$ cat src/rtl/i2s_receiver_if.sv
// rtl/i2s_receiver_if.sv - stereo sample handshake bundle for the I2S capture path
//
// Purpose: carries one completed left/right sample pair from the receiver
// (master) to its downstream consumer (slave) under a valid/ready handshake.
// Signals:
//   left_data     DATA_WIDTH  last accepted left sample            (master -> slave)
//   right_data    DATA_WIDTH  last accepted right sample           (master -> slave)
//   sample_valid  1           pair on left/right_data not consumed (master -> slave)
//   sample_ready  1           consumer takes the pair this cycle   (slave -> master)
interface i2s_receiver_if #(
  parameter int DATA_WIDTH = 16
);
  logic [DATA_WIDTH-1:0] left_data;
  logic [DATA_WIDTH-1:0] right_data;
  logic                  sample_valid;
  logic                  sample_ready;

  modport master (
    output left_data,
    output right_data,
    output sample_valid,
    input  sample_ready
  );

  modport slave (
    input  left_data,
    input  right_data,
    input  sample_valid,
    output sample_ready
  );
endinterface

$ cat src/rtl/i2s_receiver.sv
// rtl/i2s_receiver.sv - I2S master receiver for the Pmod I2S2 ADC line-in path
//
// Purpose: derives mclk/sck/lrck from the system clock, deserialises the ADC
// serial stream MSB-first into left/right words and presents each completed
// stereo pair on a valid/ready handshake, flagging dropped pairs as overrun.
// Ports:
//   clk          in   system clock (100 MHz), single domain
//   rst          in   synchronous, active-high reset
//   audio_sdout  in   serial data from the ADC
//   clr_overrun  in   single-cycle pulse clearing the sticky overrun flag
//   audio_mclk   out  master clock, clk/4
//   audio_lrck   out  word select, clk/512 (0 = left, 1 = right)
//   audio_sck    out  bit clock, clk/8 (32 bit slots per channel)
//   overrun      out  sticky: a completed pair was dropped
//   smp          if   sample pair handshake (left_data, right_data,
//                     sample_valid out; sample_ready in)
module i2s_receiver #(
  parameter int DATA_WIDTH = 16
) (
  input  logic           clk,
  input  logic           rst,
  input  logic           audio_sdout,
  input  logic           clr_overrun,
  output logic           audio_mclk,
  output logic           audio_lrck,
  output logic           audio_sck,
  output logic           overrun,
  i2s_receiver_if.master smp
);
  localparam logic [4:0] LAST_SLOT = 5'(DATA_WIDTH);

  logic [8:0]            cnt_q, cnt_d;
  logic [DATA_WIDTH-1:0] left_sr_q, left_sr_d;
  logic [DATA_WIDTH-1:0] right_sr_q, right_sr_d;
  logic [DATA_WIDTH-1:0] left_data_q, left_data_d;
  logic [DATA_WIDTH-1:0] right_data_q, right_data_d;
  logic                  valid_q, valid_d;
  logic                  overrun_q, overrun_d;
  logic [4:0]            slot;
  logic                  capture;
  logic                  pair_done;

  always_comb begin
    cnt_d = cnt_q + 9'd1;

    // Slot 0 after each lrck edge is the I2S one-bit delay and never carries data.
    slot      = cnt_q[7:3];
    capture   = (cnt_q[2:0] == 3'b100) && (slot != 5'd0) && (slot <= LAST_SLOT);
    pair_done = capture && cnt_q[8] && (slot == LAST_SLOT);

    left_sr_d  = left_sr_q;
    right_sr_d = right_sr_q;
    if (capture) begin
      if (cnt_q[8]) begin
        right_sr_d = DATA_WIDTH'({right_sr_q, audio_sdout});
      end else begin
        left_sr_d = DATA_WIDTH'({left_sr_q, audio_sdout});
      end
    end

    left_data_d  = left_data_q;
    right_data_d = right_data_q;
    valid_d      = valid_q;
    overrun_d    = overrun_q && !clr_overrun;

    // The right word is taken from right_sr_d so the final bit sampled on this
    // very edge is part of the loaded pair.
    if (pair_done) begin
      if (!valid_q || smp.sample_ready) begin
        left_data_d  = left_sr_q;
        right_data_d = right_sr_d;
        valid_d      = 1'b1;
      end else begin
        overrun_d = 1'b1;
      end
    end else if (valid_q && smp.sample_ready) begin
      valid_d = 1'b0;
    end
  end

  always_ff @(posedge clk) begin
    if (rst) begin
      cnt_q        <= '0;
      left_sr_q    <= '0;
      right_sr_q   <= '0;
      left_data_q  <= '0;
      right_data_q <= '0;
      valid_q      <= 1'b0;
      overrun_q    <= 1'b0;
    end else begin
      cnt_q        <= cnt_d;
      left_sr_q    <= left_sr_d;
      right_sr_q   <= right_sr_d;
      left_data_q  <= left_data_d;
      right_data_q <= right_data_d;
      valid_q      <= valid_d;
      overrun_q    <= overrun_d;
    end
  end

  assign audio_mclk       = cnt_q[1];
  assign audio_sck        = cnt_q[2];
  assign audio_lrck       = cnt_q[8];
  assign overrun          = overrun_q;
  assign smp.left_data    = left_data_q;
  assign smp.right_data   = right_data_q;
  assign smp.sample_valid = valid_q;
endmodule

$ cat src/flat_wrapper.sv
// flat-port wrapper written by rule: the top's interface ports become plain ports
module i2s_receiver_flat 
#(
  parameter int DATA_WIDTH = 16
)
  (clk, rst, audio_sdout, clr_overrun, audio_mclk, audio_lrck, audio_sck, overrun, smp_left_data, smp_right_data, smp_sample_valid, smp_sample_ready);
  i2s_receiver_if #(.DATA_WIDTH(DATA_WIDTH)) smp_i ();
  input  logic clk;
  input  logic rst;
  input  logic audio_sdout;
  input  logic clr_overrun;
  output logic audio_mclk;
  output logic audio_lrck;
  output logic audio_sck;
  output logic overrun;
  output wire logic [$bits(smp_i.left_data)-1:0] smp_left_data;
  output wire logic [$bits(smp_i.right_data)-1:0] smp_right_data;
  output wire logic [$bits(smp_i.sample_valid)-1:0] smp_sample_valid;
  input wire logic [$bits(smp_i.sample_ready)-1:0] smp_sample_ready;
  assign smp_left_data = smp_i.left_data;
  assign smp_right_data = smp_i.right_data;
  assign smp_sample_valid = smp_i.sample_valid;
  assign smp_i.sample_ready = smp_sample_ready;
  i2s_receiver #(.DATA_WIDTH(DATA_WIDTH)) u_core (.clk(clk), .rst(rst), .audio_sdout(audio_sdout), .clr_overrun(clr_overrun), .audio_mclk(audio_mclk), .audio_lrck(audio_lrck), .audio_sck(audio_sck), .overrun(overrun), .smp(smp_i));
endmodule
$ cat config.mk
export PLATFORM = ihp-sg13g2
export DESIGN_NAME = i2s_receiver_flat
export DESIGN_NICKNAME = d
export VERILOG_FILES = /design/src/rtl/i2s_receiver_if.sv /design/src/rtl/i2s_receiver.sv /design/src/flat_wrapper.sv
export SDC_FILE = /design/constraint.sdc
export NUM_CORES = 1
export LEC_CHECK = 0
export BUFFER_PORTS_ARGS = -buffer_cell sg13g2_buf_2
export CAP_MARGIN = 20
export CORE_MARGIN = 24
export CORE_UTILIZATION = 50
export CTS_BUF_LIST = sg13g2_buf_2 sg13g2_buf_4 sg13g2_buf_8
export CTS_CLUSTER_DIAMETER = 120
export DETAILED_ROUTE_END_ITERATION = 10
export PLACE_DENSITY_LB_ADDON = 0.05
export SLEW_MARGIN = 20
export SYNTH_ARGS = -nofsm -noshare
export SYNTH_HDL_FRONTEND = slang
export SYNTH_SLANG_ARGS = --single-unit
$ cat constraint.sdc
create_clock -name clk -period 2.38 [get_ports clk]
set_clock_uncertainty 0.05 [all_clocks]
set_input_delay 0.119 -clock clk [delete_from_list [all_inputs] [get_ports clk]]
set_output_delay 0.119 -clock clk [all_outputs]
set_load 0.02 [all_outputs]
==> results by stage, run 1 <==
Floorplanning:
- In this run the horizontal extent of the chip is 161 µm.
- The die outline height is 161 µm.
- The number of tap cells added at floorplan is 0.
- The floorplan has 29 rows.
- The floorplan core area is 12,400 µm².
- The die covers 25,900 µm².
- The number of top-level design ports is 42.
- Once the floorplan was initialized, standard cells occupied 51.7% of the core.

Worst hold path:
- The type of the worst min-delay path is in2reg.

Timing:
- Adding up every negative setup slack in the final design gives 0 ps.
- The number of hold violations in the final report came to 0.
- The number of max-fanout violations in the final report came to 1.
- Derived from the worst setup path, the maximum achievable clock frequency is 0.618 GHz.
- The post-route clock period utilization is 67.9%.
- Setup repair after global routing left no endpoint under its margin.
- The shortest period the worst path allows is 1620 ps.
- The count of final max-slew check failures came to 0.
- The slew at the pin closest to its max-slew limit is 317 ps.
- Setup violations remaining at the end of the flow were counted as 0.
- The worst pin sits at a relative slew slack of 87.4%.

Power and ir drop:
- The share of total power consumed by net switching is 14.4%.
- The sum of internal, switching and leakage power is 2.59 mW.
- For this design the ratio of total power to cell area is 332 nW/µm².
- The leakage power is 324 nW.
- The share of total power dissipated in combinational logic is 2.2%.
- The analysis attributes to net switching a power of 372 µW.
- The clock network is responsible for 32.4% of the overall power.
- Cell internal power was estimated by the tool at 2.21 mW.
- Per report_power, the sequential group accounts for 65.3% of the total.
- The worst-case IR drop observed on VDD is 0.00589 V.

Detailed routing:
- In the routed layout, each cell is associated on average with a via count of 5.14.
- The count of nets left with antenna violations once routing finished came out at 0.
- The first TritonRoute pass finished after 4 iterations.
- The violation count after the first detailed-route iteration is 114.
- For this run, design rule violations remaining after detail routing come to 0.
- The total wirelength of the detailed-routed design is 10,000 µm.
- Summing over every cut layer, the via total after detailed routing is 2,496.
- The average wire length per cell after detail routing is 20.7 µm.

Placement:
- The congestion estimate from routability-driven global placement came to 0.503.
- In this run the tool buffered the top-level ports with 41 buffer cells.
- After legalization and detailed placement, the total HPWL measured 7580 µm.

Final layout:
- The number of antenna repair diodes is 0.
- The fraction of final layout cells with drive strength greater than 1 is 13.6%.
- After the last flow step, the layout net total stands at 487.
- In the layout the commonest cells are dfrbpq_1, tiehi, nor2b_1.
- Fill cells in the final layout number 638.
- Relative to the synthesized area, the layout overhead comes to 22.0%.

GRT:
- The number of global-route vias before repair is 2,752.
- The global-route wire length before repair is 16,800 µm.
- The largest net degree at the start of global routing is 17.
- The initial antenna violation count is 0.
- For this run the aggregate overflow at the end of global routing stands at 0.
- The global router's overall resource usage is 5.63%.

Setup path:
- The family with the most delay on the worst path is simple AND/OR/NAND/NOR gates.
- The number of buffers and inverters on the critical path is 2.
- Traced cell by cell, the critical path runs through nor4_2, nand4_1, nand2b_1, buf_4, buf_4, mux2_1.
- The critical-path maximum fanout is 8.
- The worst setup path is of the reg2reg kind.
- Among the stages of the critical path, the cell type that occurs most often is buf_4.
- STA classifies the critical path endpoint as a register.
- For this design, the slowest cell found on the critical path is nand2b_1.
- Data arrives at the worst endpoint at 1780 ps.
- The category of the worst setup path launch point is a register.
- The required time of the critical path is 2550 ps.
- The critical path's largest stage delay is 330 ps.

Synth:
- The biggest area contributor in the post-synthesis netlist is dfrbpq_1.
- For this run, the number of Yosys warnings is 1.
- The synthesized design devotes to its leading area cell type 56.7% of total area.
- The primary flip-flop cell chosen by synthesis mapping is dfrbpq_1.
- The synthesized instance count is 335.
- Summing every instance area after synthesis gives 6390 µm².
- After synthesis, the cell types taking the most area are dfrbpq_1, nor2b_1, mux2_1.
- The average instance in the mapped netlist occupies 19.1 µm².
- After synthesis, flip-flops and latches occupy 56.7% of the total area.
- The xor and xnor area share after synthesis is 2.27%.
- The share of cell area taken by muxes after synthesis is 9.09%.
- The synthesized design contains 74 register bits.
- The combinational family with the most area after synthesis is simple AND/OR/NAND/NOR gates.
- The synthesized netlist devotes 17.9% of its cell area to simple gates.
- The number of distinct library cell variants in the gate-level netlist after synthesis is 23.
- The synthesized netlist devotes 9.43% of its cell area to compound gates.

CTS:
- The insertion delay to the later sink of the worst-skew pair is 330 ps.
- The total clock buffers created by CTS is 17.
- The H-tree was split into 4 levels.
- The number of sinks driven by the clock tree is 74.
- After clock tree synthesis, the clock-pin slew on the worst setup and hold paths is 30 ps.
- The TritonCTS clock tree is done.
- The cell at the root of the clock tree is buf_4.
- The number of buffers on the longest clock path is 2.

Status:
- The final reports fail on max-fanout violations.
- The flow ran to the end, but the final reports show violations.

Run:
- The tool flagged a number of max-cap violations equal to 0.
==> metal layers <==
metal | global-route usage (%) | vias to the layer above | wire, µm
Metal2 | 13.3 | 1066 | 5300
Metal1 | - | 1426 | -
Metal5 | 0 | - | 0
Metal3 | 9.56 | 4 | 4720
Metal4 | 0 | 0 | 21
==> power by group through the flow <==
stage | Sequential, mW | Clock [mW] | Combinational [mW]
CTS | 1.69 | 0.859 | 0.0561
finish | 1.69 | 0.840 | 0.0572
global route | 1.69 | 0.909 | 0.0655
detailed placement | 1.71 | 0 | 0.0531
global placement | 1.71 | 0 | 0.0521
floorplan | 1.71 | 0 | 0.0367
==> logic make-up (layout without fill, tap and decap cells) <==
logic type	Yosys count	in the layout
multiplexers	32	32
AO/OA/AOI/OAI	64	64
other	1	74
buffers and inverters	30	108
XOR/XNOR	10	10
AND/OR/NAND/NOR	124	124
flip-flops	74	74
==> flip-flops by register name, summed over array words and instances, names as in the netlist <==
signal,count
u_core.cnt_q,9
u_core.smp.left_data,16
u_core.overrun,1
u_core.left_sr_q,16
u_core.smp.right_data,16
u_core.smp.sample_valid,1
u_core.right_sr_q,15
==> final cells by class <==
type / instances / area (µm²) / area share [%]
Multi-Input combinational cell: 230 / 2470 / 31.7
Sequential cell: 74 / 3630 / 46.5
Clock buffer: 17 / 392 / 5.03
Clock inverter: 6 / 32.7 / 0.419
Timing Repair Buffer: 83 / 728 / 9.33
Inverter: 2 / 10.9 / 0.140
Tie cell: 74 / 537 / 6.89
==> path summary, 6_finish.rpt <==
kind,startpoint,to,slack [ps],depth (start not counted)
worst min register to register,u_core.right_sr_q[6],u_core.right_sr_q[7],260,2
worst max-delay path,u_core.cnt_q[4],u_core.smp.right_data[1],760,6
worst max register to register,u_core.cnt_q[4],u_core.smp.right_data[1],760,6
worst min-delay path,rst,u_core.smp.right_data[5],20,3
==> cells in the mapped netlist (4+ instances only) <==
cell type  count
dfrbpq_1      74
nor2b_1       65
nand3_1       34
mux2_1        32
o21ai_1       31
a21oi_1       29
buf_1         20
nor2_1        10
xor2_1         6
a21oi_2        4
xnor2_1        4
==> what timing repair did <==
action                                 4_1_cts  5_1_grt
gates resized for setup                      0        0
endpoints found under the hold margin        4        0
setup buffers                                0        0
hold buffers                                 4        0
==> metrics by stage <==
stage | area (µm²) | utilization [%] | instances | setup slack (ps) | hold WS (ps)
6_report | 7790 | 63.0 | 486 | 763 | 18.3
3_5_place_dp | 7300 | 59.1 | 459 | 743 | 248
4_1_cts | 7790 | 63.0 | 486 | 727 | 9.82
5_1_grt | 7790 | 63.0 | 486 | 582 | 0.989
2_1_floorplan | 6920 | - | 408 | 1150 | 178
3_3_place_gp | 7300 | 59.1 | 459 | 804 | 240
==> worst reg2reg max path: stages, from the launching register on <==
cell and delay (ps):
dfrbpq_1 230, nor4_2 250, nand4_1 190, nand2b_1 330
buf_4 200, buf_4 120, mux2_1 140
(Power assumes the default switching activity.)
==> inputs of run 2 (changes only) <==
==> constraint.sdc (replaced) <==
create_clock -name clk -period 1.35 [get_ports clk]
set_clock_uncertainty 0.05 [all_clocks]
set_input_delay 0.0675 -clock clk [delete_from_list [all_inputs] [get_ports clk]]
set_output_delay 0.0675 -clock clk [all_outputs]
set_load 0.02 [all_outputs]
==> results by stage, run 2 (same netlist as run 1, synthesis figures left out) <==
Floorplanning:
- The number of top-level design ports is 42.
- The number of core rows is 29.
- The total die area is 25,900 µm².
- The die outline height is 161 µm.
- The initial utilization of the core area, before any placement, comes to 51.7%.
- The width of the die is 161 µm.
- The design received a total of 0 well taps at floorplan.
- The floorplan core area is 12,400 µm².

Final layout:
- The library cells used most frequently in the layout, excluding fill and tap cells, are tiehi, dfrbpq_1, nor2b_1.
- The area of the multi-input gates is 2470 µm².
- At the end of the flow, the number of nets in the layout was 500.
- Compared with the post-synthesis result, the final layout area differs by 25.5%.
- The total area of sequential cells is 3630 µm².
- The fill cell total of the finished layout is 647.
- The number of antenna repair diodes is 0.
- Leaving out fill and tap cells, the most frequent cell in the layout is tiehi.
- Excluding fillers, the count of instances in the completed layout stands at 499.
- Of the cells placed in the final design, the portion with a size suffix greater than 1 is 17.4%.

Setup path:
- The critical-path maximum fanout is 8.
- By startpoint and endpoint, the worst setup path is classified as reg2reg.
- The required time of the critical path is 1500 ps.
- The signal arrival time at the worst endpoint is 1420 ps.
- The category of the worst setup path launch point is a register.
- For flop-to-flop paths, the worst setup slack is 80 ps.
- The type of element capturing the critical path is a register.

Detailed routing:
- The post-detailed-route count of antenna-violating nets is 0.
- The average wire length per cell after detail routing is 21.1 µm.
- Before antenna repair, the detailed router went through 4 iterations.
- Detailed routing placed a total of 180 µm of wire on Metal4.
- For this block, the via count after detailed routing is 2,615.
- The total wirelength of the detailed-routed design is 10,500 µm.
- In this run, the number of DRC markers left after iteration 0 of detailed routing was 203.
- The post-detailed-route via-to-cell ratio is 5.24.
- In the detailed route, the total length drawn on Metal3 is 4920 µm.
- The residual DRC count is 0.
- For this block, wires on Metal2 add up to 5420 µm.

Power and ir drop:
- The internal portion of the total power is 3.91 mW.
- Combinational logic burns 2.5% of the power.
- The peak supply drop is 0.0117 V.
- In this run the power spent charging and discharging nets is 665 µW.
- The proportion of power drawn by flip-flops and latches is 65.1%.
- After layout, the design draws a total of 4.58 mW.
- The proportion of power drawn by the clock network is 32.4%.
- Dividing total power by cell area gives a power density of 571 nW/µm².
- Of the total power, the share spent switching nets is 14.5%.
- The leakage power is 312 nW.

CTS:
- The total clock buffers created by CTS is 17.
- The cell at the root of the clock tree is buf_4.
- Clock-pin slew was measured on the worst setup and hold paths at 30 ps.
- The number of buffers on the longest clock path is 2.
- The H-tree was split into 4 levels.
- The insertion delay to the later sink of the worst-skew pair is 330 ps.
- The number of sinks driven by the clock tree is 74.
- The TritonCTS clock tree is done.

Placement:
- The congestion estimate from routability-driven global placement came to 0.506.
- The HPWL after detailed placement is 7950 µm.
- The number of placed instances with taps included is 467.
- The count of input and output buffers is 41.
- The pre-CTS setup slack is 22.5 ps.

Timing:
- The count of final max-slew check failures was 0.
- The number of hold violations in the final report was 0.
- The final count of negative-setup-slack endpoints is 0.
- The post-route clock period utilization is 94.1%.
- The number of max-fanout violations in the final report is 1.
- The worst path needs 1270 ps of the cycle, external delays included.
- The tightest slew margin relative to the limit is 89.1%.
- The upper clock frequency limit is 0.787 GHz.
- At the pin with the least slew margin, the transition time is 274 ps.
- The slack of the critical path is 80.2 ps.
- Setup repair after global routing could not meet its margin everywhere.

GRT:
- The number of global-route vias before repair came to 2,784.
- The initial antenna violation count is 0.
- The first global-routing pass estimated 17,000 µm of wire.
- The total overflow left after global routing is 0.
- The global router's overall resource usage is 5.78%.
- Entering global routing, the biggest net connects 17 pins.

Worst hold path:
- The type of the worst min-delay path is reg2reg.

Run:
- The number of violations of the max-capacitance limit is 0.

Status:
- The checks that failed: max-fanout violations.
- The flow ran to the end, but the final reports show violations.
## run 2: changes by cell type in the layout (fill, tap and decap cells not counted), sizes merged
cell / delta
buf: +13
## run 2: repair_timing
item,4_1_cts,5_1_grt
resized for setup,0,6
hold buffers,4,0
hold endpoints to repair,6,0
setup buffers,0,5
endpoints found under the setup margin,0,46
## run 2: critical path, stage by stage, from the launching register on
cell and delay [ps]:
dfrbpq_2 190, nor4_2 220, buf_1 120, xor2_1 160
buf_4 160, buf_8 90, o21ai_1 70, a21oi_1 80
## run 2: power by group through the flow
stage | Clock, mW | Combinational (mW) | Sequential, mW
after CTS | 1.51 | 0.111 | 2.98
final | 1.48 | 0.116 | 2.98
after global routing | 1.63 | 0.131 | 2.98
after floorplan | 0 | 0.0646 | 3.01
after global placement | 0 | 0.102 | 3.01
after detailed placement | 0 | 0.104 | 3.01
## run 2: final cells by class
cell class              count  area share, %
multi-input cells         230           30.8
inverters                   2          0.136
tie cells                  74           6.70
clock buffers              17           4.89
clock inverters             6          0.407
repair buffers             96           11.8
flip-flops and latches     74           45.3
## run 2: routing by layer
metal	global-route usage, %	part of all wire, %	up-vias
Metal5	0	0	-
Metal4	0.104	1.7	0
Metal3	9.73	47	42
Metal2	13.7	52	1125
Metal1	-	-	1448
## run 2: path summary, 6_finish.rpt
kind                                       from                    to  depth (start not counted)
worst min register to register   u_core.overrun        u_core.overrun                          2
worst max-delay path            u_core.cnt_q[3]  u_core.right_sr_q[5]                          7
worst min-delay path             u_core.overrun        u_core.overrun                          2
worst max register to register  u_core.cnt_q[3]  u_core.right_sr_q[5]                          7
## run 2: per-stage QoR
step           util, %  area (µm²)  hold slack (ps)  setup TNS, ps
2_1_floorplan        -        6920              127              0
3_3_place_gp      60.3        7460              217              0
3_5_place_dp      60.3        7460              220              0
4_1_cts           64.3        7950              234              0
5_1_grt           64.9        8020              255          -2.10
6_report          64.9        8020              252              0
==> inputs of run 3 (changes only) <==
--- a/config.mk
+++ b/config.mk
@@ -8,7 +8,7 @@
 export BUFFER_PORTS_ARGS = -buffer_cell sg13g2_buf_2
 export CAP_MARGIN = 20
 export CORE_MARGIN = 24
-export CORE_UTILIZATION = 50
+export CORE_UTILIZATION = 53
 export CTS_BUF_LIST = sg13g2_buf_2 sg13g2_buf_4 sg13g2_buf_8
 export CTS_CLUSTER_DIAMETER = 120
 export DETAILED_ROUTE_END_ITERATION = 10
==> results by stage, run 3 (same netlist as run 1, synthesis figures left out) <==
Timing:
- At the pin with the least slew margin, the transition time is 247 ps.
- Once routing completed, OpenROAD measured the worst setup slack at 103 ps.
- The final critical path takes up 92.4% of the cycle.
- Measured against its own limit, the worst slew margin works out to 90.2%.
- The final count of negative-setup-slack endpoints is 0.
- Static timing analysis puts the maximum clock frequency at 0.802 GHz.
- For the final routed database, the setup TNS stands at 0 ps.
- The number of hold violations in the final report came to 0.
- The number of max-fanout violations in the final report came to 1.
- Setup repair after global routing left no endpoint under its margin.
- For the finished layout, the period the worst path requires is 1250 ps.
- The count of final max-slew check failures is 0.

Floorplanning:
- From left edge to right edge, the die measures 158 µm.
- The die outline height is 158 µm.
- The number of top-level design ports is 42.
- The number of core rows is 28.
- Across the placement rows, the number of tap cells is 0.
- The starting utilization of the core area is 55.2%.
- The floorplan core area is 11,600 µm².
- The die covers 24,900 µm².

CTS:
- The cell at the root of the clock tree is buf_4.
- The insertion delay to the later sink of the worst-skew pair is 330 ps.
- The TritonCTS clock tree is done.
- The clock-pin slew of the registers on the worst-case setup and hold paths is 30 ps.
- The number of buffers on the longest clock path is 2.
- TritonCTS created 17 clock buffers.
- The H-tree was split into 4 levels.
- Counting every sink on the clock net gives 74.

Worst hold path:
- The worst hold path belongs to the class reg2reg.
- Along the worst hold path, the cell count comes to 2.
- The terminating pin of the worst hold path is u_core.left_sr_q[15].
- The startpoint of the most critical hold path is u_core.left_sr_q[15].

Detailed routing:
- For this block, the initial DRC count from the detailed router was 107.
- The detailed-routing wirelength on Metal2 is 5920 µm.
- Detailed routing inserted a total of 2,627 vias.
- The average wire length per cell after detail routing is 20.8 µm.
- Before antenna repair, the detailed router went through 4 iterations.
- In the routed layout, each cell is associated on average with a via count of 5.23.
- The wire length on Metal3 is 4490 µm.
- In this run the top signal layer used is Metal4.
- Detailed routing placed a total of 51 µm of wire on Metal4.
- The post-detailed-route count of antenna-violating nets is 0.
- Summed over all layers, the routed wires come to 10,500 µm.
- The residual DRC count is 0.

Final layout:
- The repair_antennas step left the layout with diodes totalling 0.
- After routing the design area is 8010 µm².
- The library cells used most frequently in the layout, excluding fill and tap cells, are dfrbpq_1, tiehi, nor2b_1.
- The fill cell total of the finished layout is 562.
- In the final layout, the share of cells above drive strength 1 is 16.5%.
- Relative to the synthesized area, the layout overhead comes to 25.4%.
- At the end of the flow, the number of nets in the layout was 503.
- At the end of the flow the core is filled with cells to 69.2%.

GRT:
- Summed over all layers, the global routing overflow is 0.
- The global-route wire length before repair is 17,000 µm.
- The initial antenna violation count is 0.
- Global routing used 6.08% of the available tracks.
- The number of global-route vias before repair came to 2,829.
- Entering global routing, the biggest net connects 17 pins.

Setup path:
- The worst setup path is captured at a register.
- Of all nets on the critical path, the largest fanout is 8.
- For this design, the slowest cell found on the critical path is dfrbpq_1.
- The cell that appears most often on the critical path is buf_2.
- The endpoint of the most critical register-to-register path is u_core.left_sr_q[14].
- The setup path with the least slack is of type reg2reg.
- The required time of the critical path is 1510 ps.
- Traced cell by cell, the critical path runs through nor4_2, buf_2, xor2_1, buf_2, buf_8, o21ai_1, a21oi_1.
- The category of the worst setup path launch point is a register.
- The startpoint identified for the worst register-to-register timing path is u_core.cnt_q[5].
- In this design, the stage delay of the slowest critical-path cell is 220 ps.
- Data on the critical path arrives at its endpoint at 1400 ps.
- Measured in cells, the most critical reg-to-reg path has a length of 7.
- For flop-to-flop paths, the worst setup slack is 100 ps.

Run:
- Across the run, the number of max-cap violations was 0.

Placement:
- The detailed placement HPWL is 7810 µm.
- In this run the cell area measured after placement is 7500 µm².
- The pre-CTS setup slack is 65.2 ps.
- The count of input and output buffers is 41.
- The weighted congestion reported at the end of routability-driven placement is 0.476.

Status:
- The final reports fail on max-fanout violations.
- The flow ran to the end, but the final reports show violations.

Power and ir drop:
- Power comes to 4.59 mW.
- The analysis attributes to cell leakage a power of 267 nW.
- The peak supply drop is 0.00490 V.
- In this run the power density over the cells is 572 nW/µm².
==> run 3: changes by cell type in the layout (fill, tap and decap cells not counted), sizes merged <==
cell  before  now
buf      109  112
==> run 3: report_power, final <==
part,switching [mW],internal (mW)
Clock,0.589,0.906
Sequential,0.00449,2.97
Combinational,0.0796,0.0340
Total,0.673,3.91
==> run 3: through the flow <==
step	cells	hold slack, ps
6_report	502	258
5_1_grt	502	268
4_1_cts	499	246
3_5_place_dp	472	227
3_3_place_gp	472	216
2_1_floorplan	408	127
==> run 3: worst max path at each step <==
stage | startpoint | end | cells past startpoint
6_report | u_core.cnt_q[5] | u_core.left_sr_q[14] | 7
4_1_cts | u_core.cnt_q[5] | u_core.right_sr_q[4] | 7
5_1_grt | u_core.cnt_q[5] | u_core.left_sr_q[11] | 7
3_5_place_dp | u_core.cnt_q[5] | u_core.right_sr_q[4] | 7
3_3_place_gp | u_core.cnt_q[3] | u_core.right_sr_q[4] | 7
2_1_floorplan | u_core.cnt_q[4] | u_core.left_sr_q[1] | 5
==> run 3: worst max-delay path: cells and delay by family, from the launching register on <==
family,cells,cell delay (ps)
simple gates,1,150
xor+xnor,1,130
flops,1,220
buf+inv,3,410
compound gates,2,150
==> run 3: per-layer routing <==
metal / global-route usage [%] / up-vias
Metal1: - / 1460
Metal2: 15.8 / 1144
Metal3: 9.29 / 23
Metal4: 0 / 0
Metal5: 0 / -
==> run 3: cell type report <==
cell class                      instances  area, µm²  area share, %
Clock buffer                           17        392           4.89
Clock inverter                          6       32.7          0.408
Inverter                                2       10.9          0.136
Multi-Input combinational cell        230       2470           30.8
Sequential cell                        74       3630           45.2
Tie cell                               74        537           6.70
Timing Repair Buffer                   99        947           11.8
==> run 3: repair_timing <==
item                       in CTS  in global routing
hold endpoints to repair        9                  0
gates resized for setup         0                  2
setup buffers                   0                  3
setup endpoints to repair       0                 13
hold buffers                    4                  0
